$ cat config.mk
export PLATFORM = ihp-sg13g2
export DESIGN_NAME = nor_chain_stimulus_gen_flat
export DESIGN_NICKNAME = d
export VERILOG_FILES = /design/src/rtl/nor_chain_stim_pkg.sv /design/src/rtl/nor_chain_stim_if.sv /design/src/rtl/nor_chain_stim_skew_line.sv /design/src/rtl/nor_chain_stimulus_gen.sv /design/src/flat_wrapper.sv
export SDC_FILE = /design/constraint.sdc
export NUM_CORES = 1
export LEC_CHECK = 0
export ABC_AREA = 1
export ABC_CLOCK_PERIOD_IN_PS = 5130
export BUFFER_PORTS_ARGS = -buffer_cell sg13g2_buf_2
export CAP_MARGIN = 20
export CORE_MARGIN = 20
export CORE_UTILIZATION = 60
export DETAILED_ROUTE_END_ITERATION = 6
export PLACE_DENSITY = 0.9
export SYNTH_ARGS = -nofsm -noshare
export SYNTH_HDL_FRONTEND = slang
export SYNTH_HIERARCHICAL = 1
export SYNTH_SLANG_ARGS = --single-unit
$ cat constraint.sdc
create_clock -name clk -period 5.13 [get_ports clk]
set_input_delay 1.026 -clock clk [delete_from_list [all_inputs] [get_ports clk]]
set_output_delay 1.026 -clock clk [all_outputs]
set_load 0.005 [all_outputs]
$ cat src/rtl/nor_chain_stim_pkg.sv
// Shared types for the NOR-chain pulse-train stimulus generator.
// FSM state encoding and mode constants.
package nor_chain_stim_pkg;

    typedef enum logic [2:0] {
        S_IDLE,
        S_PULSE,
        S_GAP,
        S_DRAIN,
        S_DONE
    } state_t;

    localparam logic [1:0] MODE_A1   = 2'b00;
    localparam logic [1:0] MODE_A2   = 2'b01;
    localparam logic [1:0] MODE_BOTH = 2'b10;
    localparam logic [1:0] MODE_SKEW = 2'b11;

endpackage

$ cat src/rtl/nor_chain_stim_if.sv
// Control/config/response bundle between test controller and the
// NOR-chain stimulus generator.
interface nor_chain_stim_if #(
    parameter int CNT_W    = 16,
    parameter int NUM_W    = 8,
    parameter int MAX_SKEW = 15
);
    localparam int SKW_W = $clog2(MAX_SKEW + 1);

    logic             start;
    logic [CNT_W-1:0] pulse_width;
    logic [CNT_W-1:0] gap_width;
    logic [NUM_W-1:0] pulse_count;
    logic [1:0]       mode;
    logic [SKW_W-1:0] skew;
    logic             z_in;
    logic             a1;
    logic             a2;
    logic             busy;
    logic             done;
    logic [15:0]      edge_count;

    modport master (
        output start, pulse_width, gap_width,
        output pulse_count, mode, skew, z_in,
        input  a1, a2, busy, done, edge_count
    );

    modport slave (
        input  start, pulse_width, gap_width,
        input  pulse_count, mode, skew, z_in,
        output a1, a2, busy, done, edge_count
    );

endinterface

$ cat src/rtl/nor_chain_stim_skew_line.sv
// Delay line for the pulse source: shift register of past p values
// plus a tap mux; sel=0 passes p straight through.
module stim_skew_line #(
    parameter int DEPTH = 15,
    parameter int SEL_W = 4
) (
    input  logic             clk,
    input  logic             rst,
    input  logic             clr,
    input  logic             p_in,
    input  logic [SEL_W-1:0] sel,
    output logic             tap
);

    logic [DEPTH-1:0] sr;

    always_ff @(posedge clk or posedge rst) begin
        if (rst) begin
            sr <= '0;
        end else if (clr) begin
            sr <= '0;
        end else begin
            sr <= (sr << 1) | DEPTH'(p_in);
        end
    end

    always_comb begin
        tap = p_in;
        for (int i = 1; i <= DEPTH; i++) begin
            if (sel == SEL_W'(i)) tap = sr[i-1];
        end
    end

endmodule

$ cat src/rtl/nor_chain_stimulus_gen.sv
// Pulse-train generator driving NOR-chain inputs A1/A2.
// Optional z_in edge counter: `define NOR_CHAIN_STIM_EDGE_COUNT_EN
module nor_chain_stimulus_gen
    import nor_chain_stim_pkg::*;
#(
    parameter int CNT_W    = 16,
    parameter int NUM_W    = 8,
    parameter int MAX_SKEW = 15
) (
    input logic             clk,
    input logic             rst,
    nor_chain_stim_if.slave bus
);

    localparam int SKW_W = $clog2(MAX_SKEW + 1);

    state_t           state_q, state_d;
    logic [CNT_W-1:0] cnt_q, cnt_d;
    logic [NUM_W-1:0] rem_q, rem_d;
    logic [CNT_W-1:0] wid_q, gap_q;
    logic [1:0]       mode_q;
    logic [SKW_W-1:0] skew_q;
    logic             a1_q, a2_q, busy_q, done_q;
    logic             a2_d, p, tap, accept;
    logic [CNT_W-1:0] pw_eff, gw_eff;
    logic [SKW_W-1:0] sk_eff;

    assign accept = (state_q == S_IDLE) && bus.start;
    assign p      = (state_q == S_PULSE);

    // Zero widths become one so the down-counters never wrap
    assign pw_eff = (bus.pulse_width == '0) ? CNT_W'(1)
                                            : bus.pulse_width;
    assign gw_eff = (bus.gap_width == '0) ? CNT_W'(1)
                                          : bus.gap_width;
    assign sk_eff = (bus.skew > SKW_W'(MAX_SKEW)) ? SKW_W'(MAX_SKEW)
                                                  : bus.skew;

    always_ff @(posedge clk or posedge rst) begin
        if (rst) begin
            state_q <= S_IDLE;
            cnt_q   <= '0;
            rem_q   <= '0;
            wid_q   <= CNT_W'(1);
            gap_q   <= CNT_W'(1);
            mode_q  <= MODE_A1;
            skew_q  <= '0;
            a1_q    <= 1'b0;
            a2_q    <= 1'b0;
            busy_q  <= 1'b0;
            done_q  <= 1'b0;
        end else begin
            state_q <= state_d;
            cnt_q   <= cnt_d;
            rem_q   <= rem_d;
            if (accept) begin
                wid_q  <= pw_eff;
                gap_q  <= gw_eff;
                mode_q <= bus.mode;
                skew_q <= sk_eff;
            end
            a1_q   <= p && (mode_q != MODE_A2);
            a2_q   <= a2_d;
            busy_q <= (state_q == S_PULSE) || (state_q == S_GAP)
                   || (state_q == S_DRAIN);
            done_q <= (state_q == S_DONE);
        end
    end

    always_comb begin
        state_d = state_q;
        cnt_d   = cnt_q;
        rem_d   = rem_q;
        unique case (state_q)
            S_IDLE: begin
                if (bus.start) begin
                    if (bus.pulse_count == '0) begin
                        state_d = S_DONE;
                    end else begin
                        state_d = S_PULSE;
                        cnt_d   = pw_eff - CNT_W'(1);
                        rem_d   = bus.pulse_count;
                    end
                end
            end
            S_PULSE: begin
                if (cnt_q == '0) begin
                    rem_d = rem_q - NUM_W'(1);
                    if (rem_q != NUM_W'(1)) begin
                        state_d = S_GAP;
                        cnt_d   = gap_q - CNT_W'(1);
                    end else if (mode_q == MODE_SKEW && skew_q != '0) begin
                        state_d = S_DRAIN;
                        cnt_d   = CNT_W'(skew_q) - CNT_W'(1);
                    end else begin
                        state_d = S_DONE;
                    end
                end else begin
                    cnt_d = cnt_q - CNT_W'(1);
                end
            end
            S_GAP: begin
                if (cnt_q == '0) begin
                    state_d = S_PULSE;
                    cnt_d   = wid_q - CNT_W'(1);
                end else begin
                    cnt_d = cnt_q - CNT_W'(1);
                end
            end
            S_DRAIN: begin
                if (cnt_q == '0) state_d = S_DONE;
                else             cnt_d   = cnt_q - CNT_W'(1);
            end
            S_DONE:  state_d = S_IDLE;
            default: state_d = S_IDLE;
        endcase
    end

    stim_skew_line #(
        .DEPTH (MAX_SKEW),
        .SEL_W (SKW_W)
    ) u_skew (
        .clk  (clk),
        .rst  (rst),
        .clr  (accept),
        .p_in (p),
        .sel  (skew_q),
        .tap  (tap)
    );

    always_comb begin
        a2_d = 1'b0;
        unique case (mode_q)
            MODE_A1:   a2_d = 1'b0;
            MODE_A2:   a2_d = p;
            MODE_BOTH: a2_d = p;
            MODE_SKEW: a2_d = tap;
            default:   a2_d = 1'b0;
        endcase
    end

    assign bus.a1   = a1_q;
    assign bus.a2   = a2_q;
    assign bus.busy = busy_q;
    assign bus.done = done_q;

`ifdef NOR_CHAIN_STIM_EDGE_COUNT_EN
    logic [2:0]  z_sync;
    logic [15:0] edge_q;

    always_ff @(posedge clk or posedge rst) begin
        if (rst) begin
            z_sync <= '0;
            edge_q <= '0;
        end else begin
            z_sync <= {z_sync[1:0], bus.z_in};
            if (accept) begin
                edge_q <= '0;
            end else if (z_sync[1] && !z_sync[2]
                         && edge_q != 16'hFFFF) begin
                edge_q <= edge_q + 16'd1;
            end
        end
    end

    assign bus.edge_count = edge_q;
`else
    assign bus.edge_count = '0;
`endif

endmodule

$ cat src/flat_wrapper.sv
// flat-port wrapper written by rule: the top's interface ports become plain ports
module nor_chain_stimulus_gen_flat import nor_chain_stim_pkg::*;
#(
    parameter int CNT_W    = 16,
    parameter int NUM_W    = 8,
    parameter int MAX_SKEW = 15
)
  (clk, rst, bus_start, bus_pulse_width, bus_gap_width, bus_pulse_count, bus_mode, bus_skew, bus_z_in, bus_a1, bus_a2, bus_busy, bus_done, bus_edge_count);
  nor_chain_stim_if #(.CNT_W(CNT_W), .NUM_W(NUM_W), .MAX_SKEW(MAX_SKEW)) bus_i ();
  input logic clk;
  input logic rst;
  input wire logic [$bits(bus_i.start)-1:0] bus_start;
  input wire logic [$bits(bus_i.pulse_width)-1:0] bus_pulse_width;
  input wire logic [$bits(bus_i.gap_width)-1:0] bus_gap_width;
  input wire logic [$bits(bus_i.pulse_count)-1:0] bus_pulse_count;
  input wire logic [$bits(bus_i.mode)-1:0] bus_mode;
  input wire logic [$bits(bus_i.skew)-1:0] bus_skew;
  input wire logic [$bits(bus_i.z_in)-1:0] bus_z_in;
  output wire logic [$bits(bus_i.a1)-1:0] bus_a1;
  output wire logic [$bits(bus_i.a2)-1:0] bus_a2;
  output wire logic [$bits(bus_i.busy)-1:0] bus_busy;
  output wire logic [$bits(bus_i.done)-1:0] bus_done;
  output wire logic [$bits(bus_i.edge_count)-1:0] bus_edge_count;
  assign bus_i.start = bus_start;
  assign bus_i.pulse_width = bus_pulse_width;
  assign bus_i.gap_width = bus_gap_width;
  assign bus_i.pulse_count = bus_pulse_count;
  assign bus_i.mode = bus_mode;
  assign bus_i.skew = bus_skew;
  assign bus_i.z_in = bus_z_in;
  assign bus_a1 = bus_i.a1;
  assign bus_a2 = bus_i.a2;
  assign bus_busy = bus_i.busy;
  assign bus_done = bus_i.done;
  assign bus_edge_count = bus_i.edge_count;
  nor_chain_stimulus_gen #(.CNT_W(CNT_W), .NUM_W(NUM_W), .MAX_SKEW(MAX_SKEW)) u_core (.clk(clk), .rst(rst), .bus(bus_i));
endmodule
After elaboration in Yosys (flattened, before gate mapping)
Index checks and enable logic that the tools add are counted.
{"block": "totals", "ff_bits": 84, "output_inout_bits": 20, "input_bits": 50, "wordCells": 107}
{"block": "op_classes", "n_addsub": 6, "n_mux": 39, "eq_ne": 31, "n_bitwise": 1, "reduce_logical": 18}
{"operator": "16-bit 2-to-1 mux", "count": 9}
{"operator": "16-bit case mux with 4 select lines", "count": 1}
{"operator": "16-bit by 1-bit subtractor with 16-bit output (second input constant)", "count": 4}
{"operator": "16-bit logical NOT", "count": 3}
{"operator": "4-bit equality test (second input constant)", "count": 8}
{"operator": "8-bit 2-to-1 mux", "count": 3}
{"operator": "3-bit 2-to-1 mux", "count": 7}
{"operator": "4-bit by 3-bit equality test with 1-bit output (second input constant)", "count": 4}
{"operator": "8-bit case mux with 2 select lines", "count": 1}
{"operator": "1-bit 2-to-1 mux", "count": 15}
{"operator": "15-bit 2-to-1 mux", "count": 1}
{"operator": "15-bit by 1-bit bitwise OR with 15-bit output", "count": 1}
{"operator": "2-bit != test (second input constant)", "count": 6}
{"operator": "3-bit case mux with 4 select lines", "count": 1}
{"operator": "4-bit by 2-bit equality test with 1-bit output (second input constant)", "count": 2}
{"operator": "8-bit logical NOT", "count": 1}
{"operator": "8-bit by 1-bit != test with 1-bit output (second input constant)", "count": 1}
{"operator": "4-bit AND reduction", "count": 2}
{"operator": "4-bit nonzero test", "count": 2}
{"operator": "8-bit by 1-bit subtractor with 8-bit output (second input constant)", "count": 1}
{"operator": "3-bit by 2-bit equality test with 1-bit output (second input constant)", "count": 2}
{"operator": "5-bit AND reduction", "count": 1}
{"operator": "4-bit by 1-bit subtractor with 5-bit output (second input constant)", "count": 1}
{"operator": "2-bit equality test (second input constant)", "count": 2}
{"operator": "13 further kinds", "count": 16}

Logic depth before layout (Yosys ltp)
Gate-level depths: netlist (run 1).
{"block": "depth", "word_depth": 17, "depth_mapped": 18, "mapped_depth_nobuf": 18}

By module
Netlist (run 1), hierarchy kept.
{"mod": "nor_chain_stimulus_gen", "cells_per_inst": 643, "seq_area_each_um2": 3380.2, "area_each_um2": 8254.9, "n_inst": 1}
{"mod": "stim_skew_line", "cells_per_inst": 92, "seq_area_each_um2": 734.8, "area_each_um2": 1340.8, "n_inst": 1}

Worst setup path after synthesis (run 1)
Ideal clock, no wire load.
{"block": "synth_path", "kind": "input port to flip-flop", "startpoint": "input port bus_pulse_width[1]", "endpoint": "register u_core.cnt_q[7]", "setup_time_ps": 123, "setup_slack_ps": 2955, "cell_stages": 13, "t_arrival_ps": 2052, "required_ps": 5007, "path_buffers": 0, "path_cell_list": "nor4_1 > and2_1 > and2_1 > nand2b_1 > nand3b_1 > nor2_1 > nand2_1 > inv_1 > a21oi_1 > o21ai_1 > o21ai_1 > nor2_1 > a21oi_1"}
{"block": "synth_between", "elab_chain_len": 6}
{"element": "start, declared", "line": "flat_wrapper.sv:13", "source": "input wire logic [$bits(bus_i.pulse_width)-1:0] bus_pulse_width;"}
{"element": "16-bit logical NOT", "line": "nor_chain_stimulus_gen.sv:32", "source": "assign pw_eff = (bus.pulse_width == '0) ? CNT_W'(1)"}
{"element": "16-bit 2-to-1 mux (*)", "line": "nor_chain_stimulus_gen.sv:32"}
{"element": "16-bit by 1-bit subtractor with 16-bit output (*)", "line": "nor_chain_stimulus_gen.sv:81", "source": "cnt_d = pw_eff - CNT_W'(1);"}
{"element": "16-bit 2-to-1 mux (*)", "line": "nor_chain_stimulus_gen.sv:77", "source": "if (bus.pulse_count == '0) begin"}
{"element": "16-bit 2-to-1 mux (*)", "line": "nor_chain_stimulus_gen.sv:76", "source": "if (bus.start) begin"}
{"element": "16-bit case mux with 4 select lines (*)", "line": "nor_chain_stimulus_gen.sv:74", "source": "unique case (state_q)"}
{"element": "end signal, assigned", "line": "nor_chain_stimulus_gen.sv:54", "source": "cnt_q <= cnt_d;"}
{"element": "end, declared", "line": "nor_chain_stimulus_gen.sv:18", "source": "logic [CNT_W-1:0] cnt_q, cnt_d;"}
Mark *: on every way between the ends. The rest lies on a longest branch, timed or not. The select of a mux whose other input is x is not followed.
A chain may end at the register's enable or synchronous reset.

Worst setup path after layout (run 1)
{"block": "layout_path", "startpoint": "register u_core.cnt_q[0]", "endpoint": "register u_core.rem_q[6]"}
{"block": "layout_between", "elab_chain_len": 3}
{"element": "16-bit logical NOT", "line": "nor_chain_stimulus_gen.sv:87", "source": "if (cnt_q == '0) begin"}
{"element": "2-bit != test (no source line)"}
{"element": "4-bit AND reduction (no source line)"}
{"element": "end signal, assigned", "line": "nor_chain_stimulus_gen.sv:55", "source": "rem_q <= rem_d;"}
{"element": "end, declared", "line": "nor_chain_stimulus_gen.sv:19", "source": "logic [NUM_W-1:0] rem_q, rem_d;"}
No other way between the ends.

==> flow_metrics.py, run 1 <==
metrics = {
    "setup_path": {
        "arrival_ns": 2.69,
        "path_cells": "nor2_2 > nand2_2 > nor2_2 > nand2b_2 > nor2_2 > nand2_2 > nor2_2 > nand3_1 > nor2_2 > nand3_1 > nor3_2 > nand2_2 > nand2_2 > and3_1 > buf_1 > buf_1 > nand2_1 > o21ai_1",
        "cp-start-kind": "flop",
        "path_class": "reg -> reg",
        "critPathMaxFanout": 8,
        "cp.required_ns": 5.33,
        "max_stage_delay_ns": 0.23,
        "slowest_stage": "dfrbpq_1",
        "worst_setup_path_end_kind": "flop",
        "crit_top_cell": "nor2_2",
    },
    "sta": {
        "finalSetupTns_ns": 0,
        "drv_fanout": 1,
        "timing.final.crit_period_ns": 2.50,
        "rsz0062_at_grt": "false",
        "drv_slew": 0,
        "slew_headroom": 0.781,
        "finClkSkew_ns": 0.00360,
        "fmax_mhz": 400,
        "setup_violations": 0,
        "finalCritPeriodShare": 0.487,
        "hold_viol": 0,
        "max_slew.worst_pin.slew_ns": 0.550,
    },
    "clock_network": {
        "cts.hold.buffers_added": 0,
        "root_buffer": "buf_4",
        "cts_made_buffers": 17,
        "clk_pin_slew_ns": 0.04,
        "cts.htree.levels": 4,
        "post-cts-setup-buffers": 0,
        "cts.sink_count": 84,
        "cts_tree": "done",
        "postCtsResizedCells": 0,
        "clkLatencyLatePin_ns": 0.33,
        "cts_buffer_depth": 2,
    },
    "power": {
        "powerDensity_nw_per_um2": 151,
        "vdd_drop_max_v": 0.00304,
        "leakage_nw": 350,
        "total_power_mw": 1.60,
    },
    "die": {
        "core_sq_um": 15300,
        "die_h_microns": 166,
        "dieArea_sq_um": 27700,
        "tap_cells": 0,
        "ios": 70,
        "initial_utilization": 0.628,
        "rows": 32,
        "die_x_microns": 166,
    },
    "routing": {
        "routed_wl_microns": 18800,
        "drc": 0,
        "viasPerCell": 6.16,
        "wire_per_inst_microns": 22.5,
        "detail-route-antenna-nets": 0,
        "drt-pass1-iter-count": 5,
        "first_iter_violations": 348,
        "num_vias": 5135,
    },
    "logic_synthesis": {
        "ys_ff_latch": 84,
        "yosys_warnings": 5,
        "synth_cells": 735,
        "yosys.area_share.simple": 0.294,
        "yosys.cell_types.count": 34,
        "synth-compound-area-share": 0.129,
        "synthMuxAreaShare": 0.0208,
        "ys_seq_area_frac": 0.429,
        "syn_area_per_cell_sq_um": 13.1,
        "syn_area_sq_um": 9600,
        "synth_xor_area_frac": 0.0257,
        "synth_comb_area_leader": "simple AND/OR/NAND/NOR gates",
    },
    "global_routing": {
        "grt_pass1_vias": 4943,
        "grt.total_usage": 0.0921,
        "grt_max_degree": 17,
        "grt_pass1_wl_microns": 30600,
        "antenna_found_initial": 0,
        "grt_overflow": 0,
    },
    "finish": {
        "final_cell_mix": "inv_1 (115), nand2_1 (114), nor2_1 (90)",
        "nets": 874,
        "layout.cells.non_filler": 834,
        "fillCellCount": 761,
        "final_common_cell": "inv_1",
        "syn_to_final_growth_pct": 10.3,
        "drive_above_1_share": 0.109,
        "diodes": 0,
    },
    "placement": {
        "globalplace.congestion": 0.564,
        "placed_cells": 805,
        "numPortBuffers": 52,
        "hpwlAfterDp_microns": 15100,
    },
    "outcome": {
        "outcome": "finished, violations left",
        "violations": "fanout limit",
    },
    "run": {
        "cap_violations": 0,
    },
    "min_path": {
        "hp-class": "reg -> reg",
    },
}
[where the power goes]
group | total, mW | switching (mW) | internal (mW)
Clock | 0.420 | 0.178 | 0.242
Combinational | 0.200 | 0.109 | 0.0909
Sequential | 0.977 | 0.0335 | 0.944
Total | 1.60 | 0.321 | 1.28
[synth_stat cells, drive strengths merged]
library cell | instances | area share
nand2 | 120 | 0.093
inv | 108 | 0.063
nor2 | 97 | 0.076
dfrbpq | 84 | 0.43
o21ai | 71 | 0.067
nand3 | 45 | 0.043
a21oi | 43 | 0.041
buf | 41 | 0.038
nor3 | 20 | 0.020
nor2b | 19 | 0.018
a22oi | 18 | 0.020
xnor2 | 14 | 0.021
mux2 | 11 | 0.021
nor4 | 10 | 0.012
nand4 | 8 | 0.0091
and2 | 7 | 0.0066
nand2b | 7 | 0.0072
nand3b | 3 | 0.0040
xor2 | 3 | 0.0045
and3 | 2 | 0.0026
or2 | 2 | 0.0019
a21o | 1 | 0.0013
tielo | 1 | 0.00076
[area by class of cell]
class	instances	area [sq um]	share of cell area
inverters	108	601	0.0567
repair buffers	96	791	0.0747
flip-flops and latches	84	4120	0.389
tie cells	16	116	0.0110
clock buffers	17	392	0.0370
clock inverters	12	65.3	0.00617
multi-input cells	501	4510	0.426
[worst max-delay path: cells and delay by family (launching register included)]
family	cells	cell delay [ns]
and+or+nand+nor	15	1.71
buffers and inverters	2	0.36
DFF	1	0.23
AOI/OAI and AO/OA	1	0.06
[routing by layer]
metal	share of wire	up-vias	wire, microns	global-route usage
Metal5	0.0019	-	36	0
Metal3	0.41	211	7640	0.134
Metal1	-	2595	-	-
Metal2	0.54	2324	10100	0.248
Metal4	0.056	5	1060	0
[final timing paths]
kind / to / startpoint / depth (start not counted) / slack (ns)
min in group asynchronous: u_core/u_skew/sr[13] / rst / 2 / 1.06
hold / removal: u_core/u_skew/sr[14] / u_core/u_skew/sr[13] / 2 / 0.28
setup reg to reg: u_core/rem_q[6] / u_core/cnt_q[0] / 18 / 2.63
setup / recovery: u_core/rem_q[6] / u_core/cnt_q[0] / 18 / 2.63
hold reg to reg: u_core/u_skew/sr[14] / u_core/u_skew/sr[13] / 2 / 0.28
max in group asynchronous: u_core/bus.busy / rst / 4 / 3.48
[metrics by stage]
| stage | instance area [sq um] | hold WS [ns] | util | worst slack [ns] |
|---|---|---|---|---|
| 2_1_floorplan | 9710 | 0.249 | - | 2.69 |
| 3_3_place_gp | 10100 | 0.259 | 0.663 | 2.65 |
| 3_5_place_dp | 10100 | 0.267 | 0.663 | 2.59 |
| 4_1_cts | 10600 | 0.278 | 0.693 | 2.64 |
| 5_1_grt | 10600 | 0.287 | 0.693 | 2.37 |
| 6_report | 10600 | 0.275 | 0.693 | 2.63 |
[state kept, by name (all words and copies together), names as in the netlist, 2 cells and up]
register          count
u_core/state_q        3
u_core/wid_q         16
u_core/u_skew/sr     15
u_core/rem_q          8
u_core/mode_q         2
u_core/cnt_q         16
u_core/gap_q         16
u_core/skew_q         4
[cell families after synthesis]
logic type             Yosys count
other                            1
flip-flops                      84
buffers and inverters          149
AO/OA/AOI/OAI                  133
XOR/XNOR                        17
AND/OR/NAND/NOR                340
multiplexers                    11
Note: power is estimated with default switching activity, not from simulation.
==> run 2, diff against run 1 <==
--- a/config.mk
+++ b/config.mk
@@ -6,13 +6,13 @@
 export NUM_CORES = 1
 export LEC_CHECK = 0
 export ABC_AREA = 1
-export ABC_CLOCK_PERIOD_IN_PS = 5130
+export ABC_CLOCK_PERIOD_IN_PS = 2600
 export BUFFER_PORTS_ARGS = -buffer_cell sg13g2_buf_2
 export CAP_MARGIN = 20
 export CORE_MARGIN = 20
-export CORE_UTILIZATION = 60
+export CORE_UTILIZATION = 59
 export DETAILED_ROUTE_END_ITERATION = 6
-export PLACE_DENSITY = 0.9
+export PLACE_DENSITY = 0.89
 export SYNTH_ARGS = -nofsm -noshare
 export SYNTH_HDL_FRONTEND = slang
 export SYNTH_HIERARCHICAL = 1
==> constraint.sdc (replaced) <==
create_clock -name clk -period 2.6 [get_ports clk]
set_input_delay 0.52 -clock clk [delete_from_list [all_inputs] [get_ports clk]]
set_output_delay 0.52 -clock clk [all_outputs]
set_load 0.005 [all_outputs]
==> run 2 against run 1 <==
  * Sequential power grew 98%
  * Final cell count grew 0.48%
  * Core utilization shrank 2.4 points
  * Critical path depth shrank 1
  * The flow still finishes with violations (fanout limit)
  * Maximum frequency grew 6.9%
  * Largest cell class unchanged
==> flow_metrics.py, run 2 (synthesis results as in run 1) <==
metrics = {
    "outcome": {
        "outcome": "finished, violations left",
        "violations": "fanout limit",
    },
    "global_routing": {
        "antenna_found_initial": 0,
        "grt_pass1_vias": 4853,
        "grt_max_degree": 17,
        "grt.total_usage": 0.0924,
        "grt_overflow": 0,
        "grt_pass1_wl_microns": 30400,
    },
    "routing": {
        "routed_wl_microns": 18900,
        "drc": 0,
        "detail-route-antenna-nets": 0,
        "num_vias": 5156,
        "drt-pass1-iter-count": 5,
        "viasPerCell": 6.15,
        "first_iter_violations": 393,
        "wire_per_inst_microns": 22.6,
    },
    "setup_path": {
        "crit_top_cell": "nor2_2",
        "arrival_ns": 2.54,
        "worst_setup_path_end_kind": "flop",
        "slowest_stage": "dfrbpq_1",
        "path_cells": "nor2_2 > nand2_2 > nor2_2 > nand2b_2 > nor2_2 > nand2_2 > nor2_2 > nand3_1 > nor2_2 > nand3_1 > nor3_2 > nand2_2 > buf_1 > buf_1 > o21ai_1 > nor2_1 > a22oi_1",
        "critPathMaxFanout": 8,
        "max_stage_delay_ns": 0.22,
        "cp.required_ns": 2.81,
        "path_class": "reg -> reg",
        "path_delay_family": "simple AND/OR/NAND/NOR gates",
        "cp_num_buf_inv": 2,
        "cp-start-kind": "flop",
    },
    "sta": {
        "hold_viol": 0,
        "rsz0062_at_grt": "false",
        "drv_slew": 0,
        "slew_headroom": 0.838,
        "max_slew.worst_pin.slew_ns": 0.405,
        "drv_fanout": 1,
        "finClkSkew_ns": 0.00728,
        "fin_ws_ns": 0.263,
        "finalSetupTns_ns": 0,
        "timing.final.crit_period_ns": 2.34,
        "fmax_mhz": 428,
        "fin_hold_ws_ns": 0.273,
        "setup_violations": 0,
        "finalCritPeriodShare": 0.899,
    },
    "finish": {
        "diodes": 0,
        "final_util": 0.670,
        "multi_input_area_sq_um": 4510,
        "syn_to_final_growth_pct": 10.7,
        "drive_above_1_share": 0.113,
        "final_cell_mix": "inv_1 (115), nand2_1 (114), nor2_1 (90)",
        "layout.cells.non_filler": 838,
        "final_common_cell": "inv_1",
        "nets": 878,
        "seq_area_sq_um": 4120,
        "fillCellCount": 808,
        "top_regs": "u_core/cnt_q: 16 flops, u_core/gap_q: 16 flops, u_core/wid_q: 16 flops",
        "design_area_sq_um": 10600,
    },
    "clock_network": {
        "cts.htree.levels": 4,
        "cts.sink_count": 84,
        "cts.hold.buffers_added": 0,
        "clk_pin_slew_ns": 0.03,
        "cts_tree": "done",
        "post-cts-setup-buffers": 0,
        "cts_buffer_depth": 2,
        "clkLatencyLatePin_ns": 0.34,
        "cts_made_buffers": 17,
        "root_buffer": "buf_4",
        "postCtsResizedCells": 0,
    },
    "run": {
        "cap_violations": 0,
    },
    "die": {
        "initial_utilization": 0.605,
        "die_x_microns": 168,
        "tap_cells": 0,
        "die_h_microns": 168,
        "ios": 70,
        "core_sq_um": 15900,
        "rows": 33,
        "dieArea_sq_um": 28100,
    },
    "power": {
        "leakage_nw": 383,
        "total_power_mw": 3.15,
        "vdd_drop_max_v": 0.00494,
        "powerDensity_nw_per_um2": 297,
    },
    "placement": {
        "globalplace.congestion": 0.548,
        "post_dp_cell_area_sq_um": 10100,
        "hpwlAfterDp_microns": 15300,
        "place_ws_ns": 0.258,
        "placed_cells": 806,
        "numPortBuffers": 52,
    },
    "min_path": {
        "hp-class": "reg -> reg",
    },
}
run 2: cell types whose count changed in the layout (fill, tap and decap cells not counted):
| cell | before | now |
|---|---|---|
| buf_2 | 52 | 56 |
run 2: report_power, final:
part,internal (mW),switching [mW]
Clock,0.478,0.348
Sequential,1.86,0.0663
Combinational,0.180,0.218
Total,2.52,0.633
run 2: path summary, 6_finish.rpt:
path                            slack [ns]            startpoint  depth (start not counted)                    to
max in group asynchronous             1.38                   rst                          5      u_core/cnt_q[13]
worst max-delay path                  0.26       u_core/cnt_q[0]                         17      u_core/cnt_q[10]
worst min register to register        0.27  u_core/u_skew/sr[13]                          2  u_core/u_skew/sr[14]
min in group asynchronous             0.54                   rst                          2   u_core/u_skew/sr[9]
worst max register to register        0.26       u_core/cnt_q[0]                         17      u_core/cnt_q[10]
worst min-delay path                  0.27  u_core/u_skew/sr[13]                          2  u_core/u_skew/sr[14]
run 2: final cells by class:
| cell class | instances | area share |
|---|---|---|
| clock buffers | 17 | 0.0369 |
| clock inverters | 12 | 0.00615 |
| flip-flops and latches | 84 | 0.387 |
| tie cells | 16 | 0.0109 |
| inverters | 108 | 0.0565 |
| repair buffers | 100 | 0.0779 |
| multi-input cells | 501 | 0.424 |
run 2: routing by layer:
layer,share of wire,track usage,wire length (microns),vias to the layer above
Metal1,-,-,-,2605
Metal2,0.54,0.249,10100,2321
Metal3,0.40,0.132,7540,227
Metal4,0.064,0.00341,1220,3
Metal5,0.00090,0,17,-
run 2: worst min-delay path: stages, from the launching register on:
cell and delay (ns):
dfrbpq_1 0.17, inv_1 0.04, nor2_1 0.03
==> run 3, diff against run 2 <==
--- a/config.mk
+++ b/config.mk
@@ -6,13 +6,13 @@
 export NUM_CORES = 1
 export LEC_CHECK = 0
 export ABC_AREA = 1
-export ABC_CLOCK_PERIOD_IN_PS = 2600
 export BUFFER_PORTS_ARGS = -buffer_cell sg13g2_buf_2
 export CAP_MARGIN = 20
 export CORE_MARGIN = 20
-export CORE_UTILIZATION = 59
+export CORE_UTILIZATION = 35
 export DETAILED_ROUTE_END_ITERATION = 6
-export PLACE_DENSITY = 0.89
+export GPL_TIMING_DRIVEN = 0
+export PLACE_DENSITY = 0.6
 export SYNTH_ARGS = -nofsm -noshare
 export SYNTH_HDL_FRONTEND = slang
 export SYNTH_HIERARCHICAL = 1
==> run 3 against run 2 <==
  * Final area rose by 6.7%
  * Critical path depth up 2
  * First-iteration DRC count decreased by 44%
  * Non-clock buffer count is 39 higher
  * Count of clock-buffer cells in the layout is the same
  * Largest power group unchanged
  * Maximum frequency fell by 0.64%
  * Critical endpoint is now u_core/rem_q[7]
  * Largest cell class unchanged
  * Global-route usage is 2.2 points lower
  * Sequential power hardly changed
  * The flow still finishes with violations (fanout limit)
==> flow_metrics.py, run 3 (synthesis results as in run 1) <==
metrics = {
    "setup_path": {
        "critPathMaxFanout": 8,
        "path_class": "reg -> reg",
        "arrival_ns": 2.52,
        "crit_cells": 19,
        "path_delay_family": "simple AND/OR/NAND/NOR gates",
        "reg2reg_depth": 19,
        "max_stage_delay_ns": 0.23,
        "cp.required_ns": 2.77,
        "cp-start-kind": "flop",
        "worst_setup_path_end_kind": "flop",
        "cp_num_buf_inv": 3,
        "path_cells": "nor2_2 > nand2_2 > nor2_2 > nand2b_2 > nor2_2 > nand2_2 > nor2_2 > nand3_1 > nor2_2 > nand3_1 > nor3_2 > nand2_2 > nand2_2 > and3_1 > buf_8 > buf_16 > buf_1 > nand2_2 > o21ai_1",
        "slowest_stage": "dfrbpq_1",
    },
    "sta": {
        "timing.final.crit_period_ns": 2.35,
        "finalCritPeriodShare": 0.905,
        "finClkSkew_ns": 0.00465,
        "slew_headroom": 0.758,
        "setup_violations": 0,
        "drv_slew": 0,
        "hold_viol": 0,
        "fin_hold_ws_ns": 0.268,
        "fmax_mhz": 425,
        "max_slew.worst_pin.slew_ns": 0.608,
        "drv_fanout": 1,
    },
    "finish": {
        "nets": 917,
        "layout.cells.non_filler": 877,
        "final_common_cell": "inv_1",
        "multi_input_area_sq_um": 4510,
        "diodes": 0,
        "syn_to_final_growth_pct": 18.1,
        "top_regs": "u_core/cnt_q: 16 flops, u_core/gap_q: 16 flops, u_core/wid_q: 16 flops",
        "final_util": 0.422,
        "seq_area_sq_um": 4120,
        "drive_above_1_share": 0.112,
        "fillCellCount": 1727,
        "final_cell_mix": "inv_1 (115), nand2_1 (114), nor2_1 (90)",
    },
    "clock_network": {
        "clkLatencyLatePin_ns": 0.30,
        "cts.hold.buffers_added": 0,
        "cts.sink_count": 84,
        "root_buffer": "buf_8",
        "cts_tree": "done",
        "cts.htree.levels": 4,
        "cts_made_buffers": 17,
        "clk_pin_slew_ns": 0.03,
        "cts_buffer_depth": 2,
    },
    "routing": {
        "drt-pass1-iter-count": 4,
        "detail-route-antenna-nets": 0,
        "wire_per_inst_microns": 24.2,
        "metal2Wirelength_microns": 10700,
        "wl_metal3_microns": 9930,
        "first_iter_violations": 221,
        "viasPerCell": 5.70,
        "drc": 0,
        "metal4_length_microns": 549,
        "num_vias": 4997,
        "routed_wl_microns": 21200,
    },
    "power": {
        "p_switching_mw": 0.710,
        "leakage_nw": 1020,
        "swShare": 0.192,
        "comb_power_share": 0.108,
        "seq_power_share": 0.522,
        "p_clk_frac": 0.370,
        "p_int_mw": 2.98,
        "vdd_drop_max_v": 0.00561,
        "powerDensity_nw_per_um2": 326,
    },
    "die": {
        "die_h_microns": 206,
        "dieArea_sq_um": 42300,
        "tap_cells": 0,
        "ios": 70,
        "rows": 43,
        "die_x_microns": 206,
        "initial_utilization": 0.358,
        "core_sq_um": 26800,
    },
    "outcome": {
        "outcome": "finished, violations left",
        "violations": "fanout limit",
    },
    "min_path": {
        "hp-class": "reg -> reg",
        "holdPathStages": 2,
    },
    "global_routing": {
        "grt_pass1_wl_microns": 33900,
        "grt_max_degree": 17,
        "grt_overflow": 0,
        "grt_pass1_vias": 5235,
        "grt.total_usage": 0.0703,
        "antenna_found_initial": 0,
    },
    "placement": {
        "globalplace.congestion": 0.525,
        "hpwlAfterDp_microns": 17000,
        "numPortBuffers": 52,
        "placed_cells": 843,
    },
    "run": {
        "cap_violations": 0,
    },
}
run 3: worst min-delay path, cell delays in order (launching register included):
cell,delay (ns)
dfrbpq_1,0.17
inv_1,0.04
nor2_1,0.03
run 3: repair_timing:
action                     CTS  global route
setup endpoints to repair    0            14
setup buffers                0             5
resized for setup            0             0
run 3: final timing paths:
path / startpoint / end / slack [ns]
min in group asynchronous: rst / u_core/u_skew/sr[2] / 0.69
setup reg to reg: u_core/cnt_q[0] / u_core/rem_q[7] / 0.25
setup / recovery: u_core/cnt_q[0] / u_core/rem_q[7] / 0.25
hold / removal: u_core/u_skew/sr[7] / u_core/u_skew/sr[8] / 0.27
max in group asynchronous: rst / u_core/rem_q[3] / 1.26
hold reg to reg: u_core/u_skew/sr[7] / u_core/u_skew/sr[8] / 0.27
run 3: power groups by stage:
stage | combinational [mW] | sequential [mW] | clock, mW
after floorplan | 0.289 | 1.93 | 0
after global placement | 0.374 | 1.95 | 0
after detailed placement | 0.393 | 1.94 | 0
after CTS | 0.396 | 1.93 | 1.39
after global routing | 0.449 | 1.94 | 1.44
final | 0.397 | 1.93 | 1.37
run 3: area by class of cell:
| class | instances | share of cell area |
|---|---|---|
| plain buffers | 41 | 0.0322 |
| clock buffers | 17 | 0.0661 |
| clock inverters | 12 | 0.00576 |
| inverters | 108 | 0.0530 |
| multi-input cells | 501 | 0.398 |
| flip-flops and latches | 84 | 0.363 |
| tie cells | 16 | 0.0102 |
| repair buffers | 98 | 0.0717 |
run 3: per-layer routing:
layer | vias to the layer above | track usage | share of wire
Metal5 | - | 0 | 0.0013
Metal4 | 2 | 0.000425 | 0.026
Metal3 | 83 | 0.117 | 0.47
Metal2 | 2223 | 0.169 | 0.50
Metal1 | 2689 | - | -
run 3: stage by stage:
step / power (mW) / setup WS, ns / setup TNS [ns] / instance area (sq um)
final: 3.69 / 0.248 / 0 / 11300
after global routing: 3.83 / -0.00725 / -0.0135 / 11300
after CTS: 3.72 / 0.115 / 0 / 11300
after detailed placement: 2.34 / 0.129 / 0 / 10500
after global placement: 2.32 / 0.00925 / 0 / 10200
after floorplan: 2.22 / 0.668 / 0 / 9710
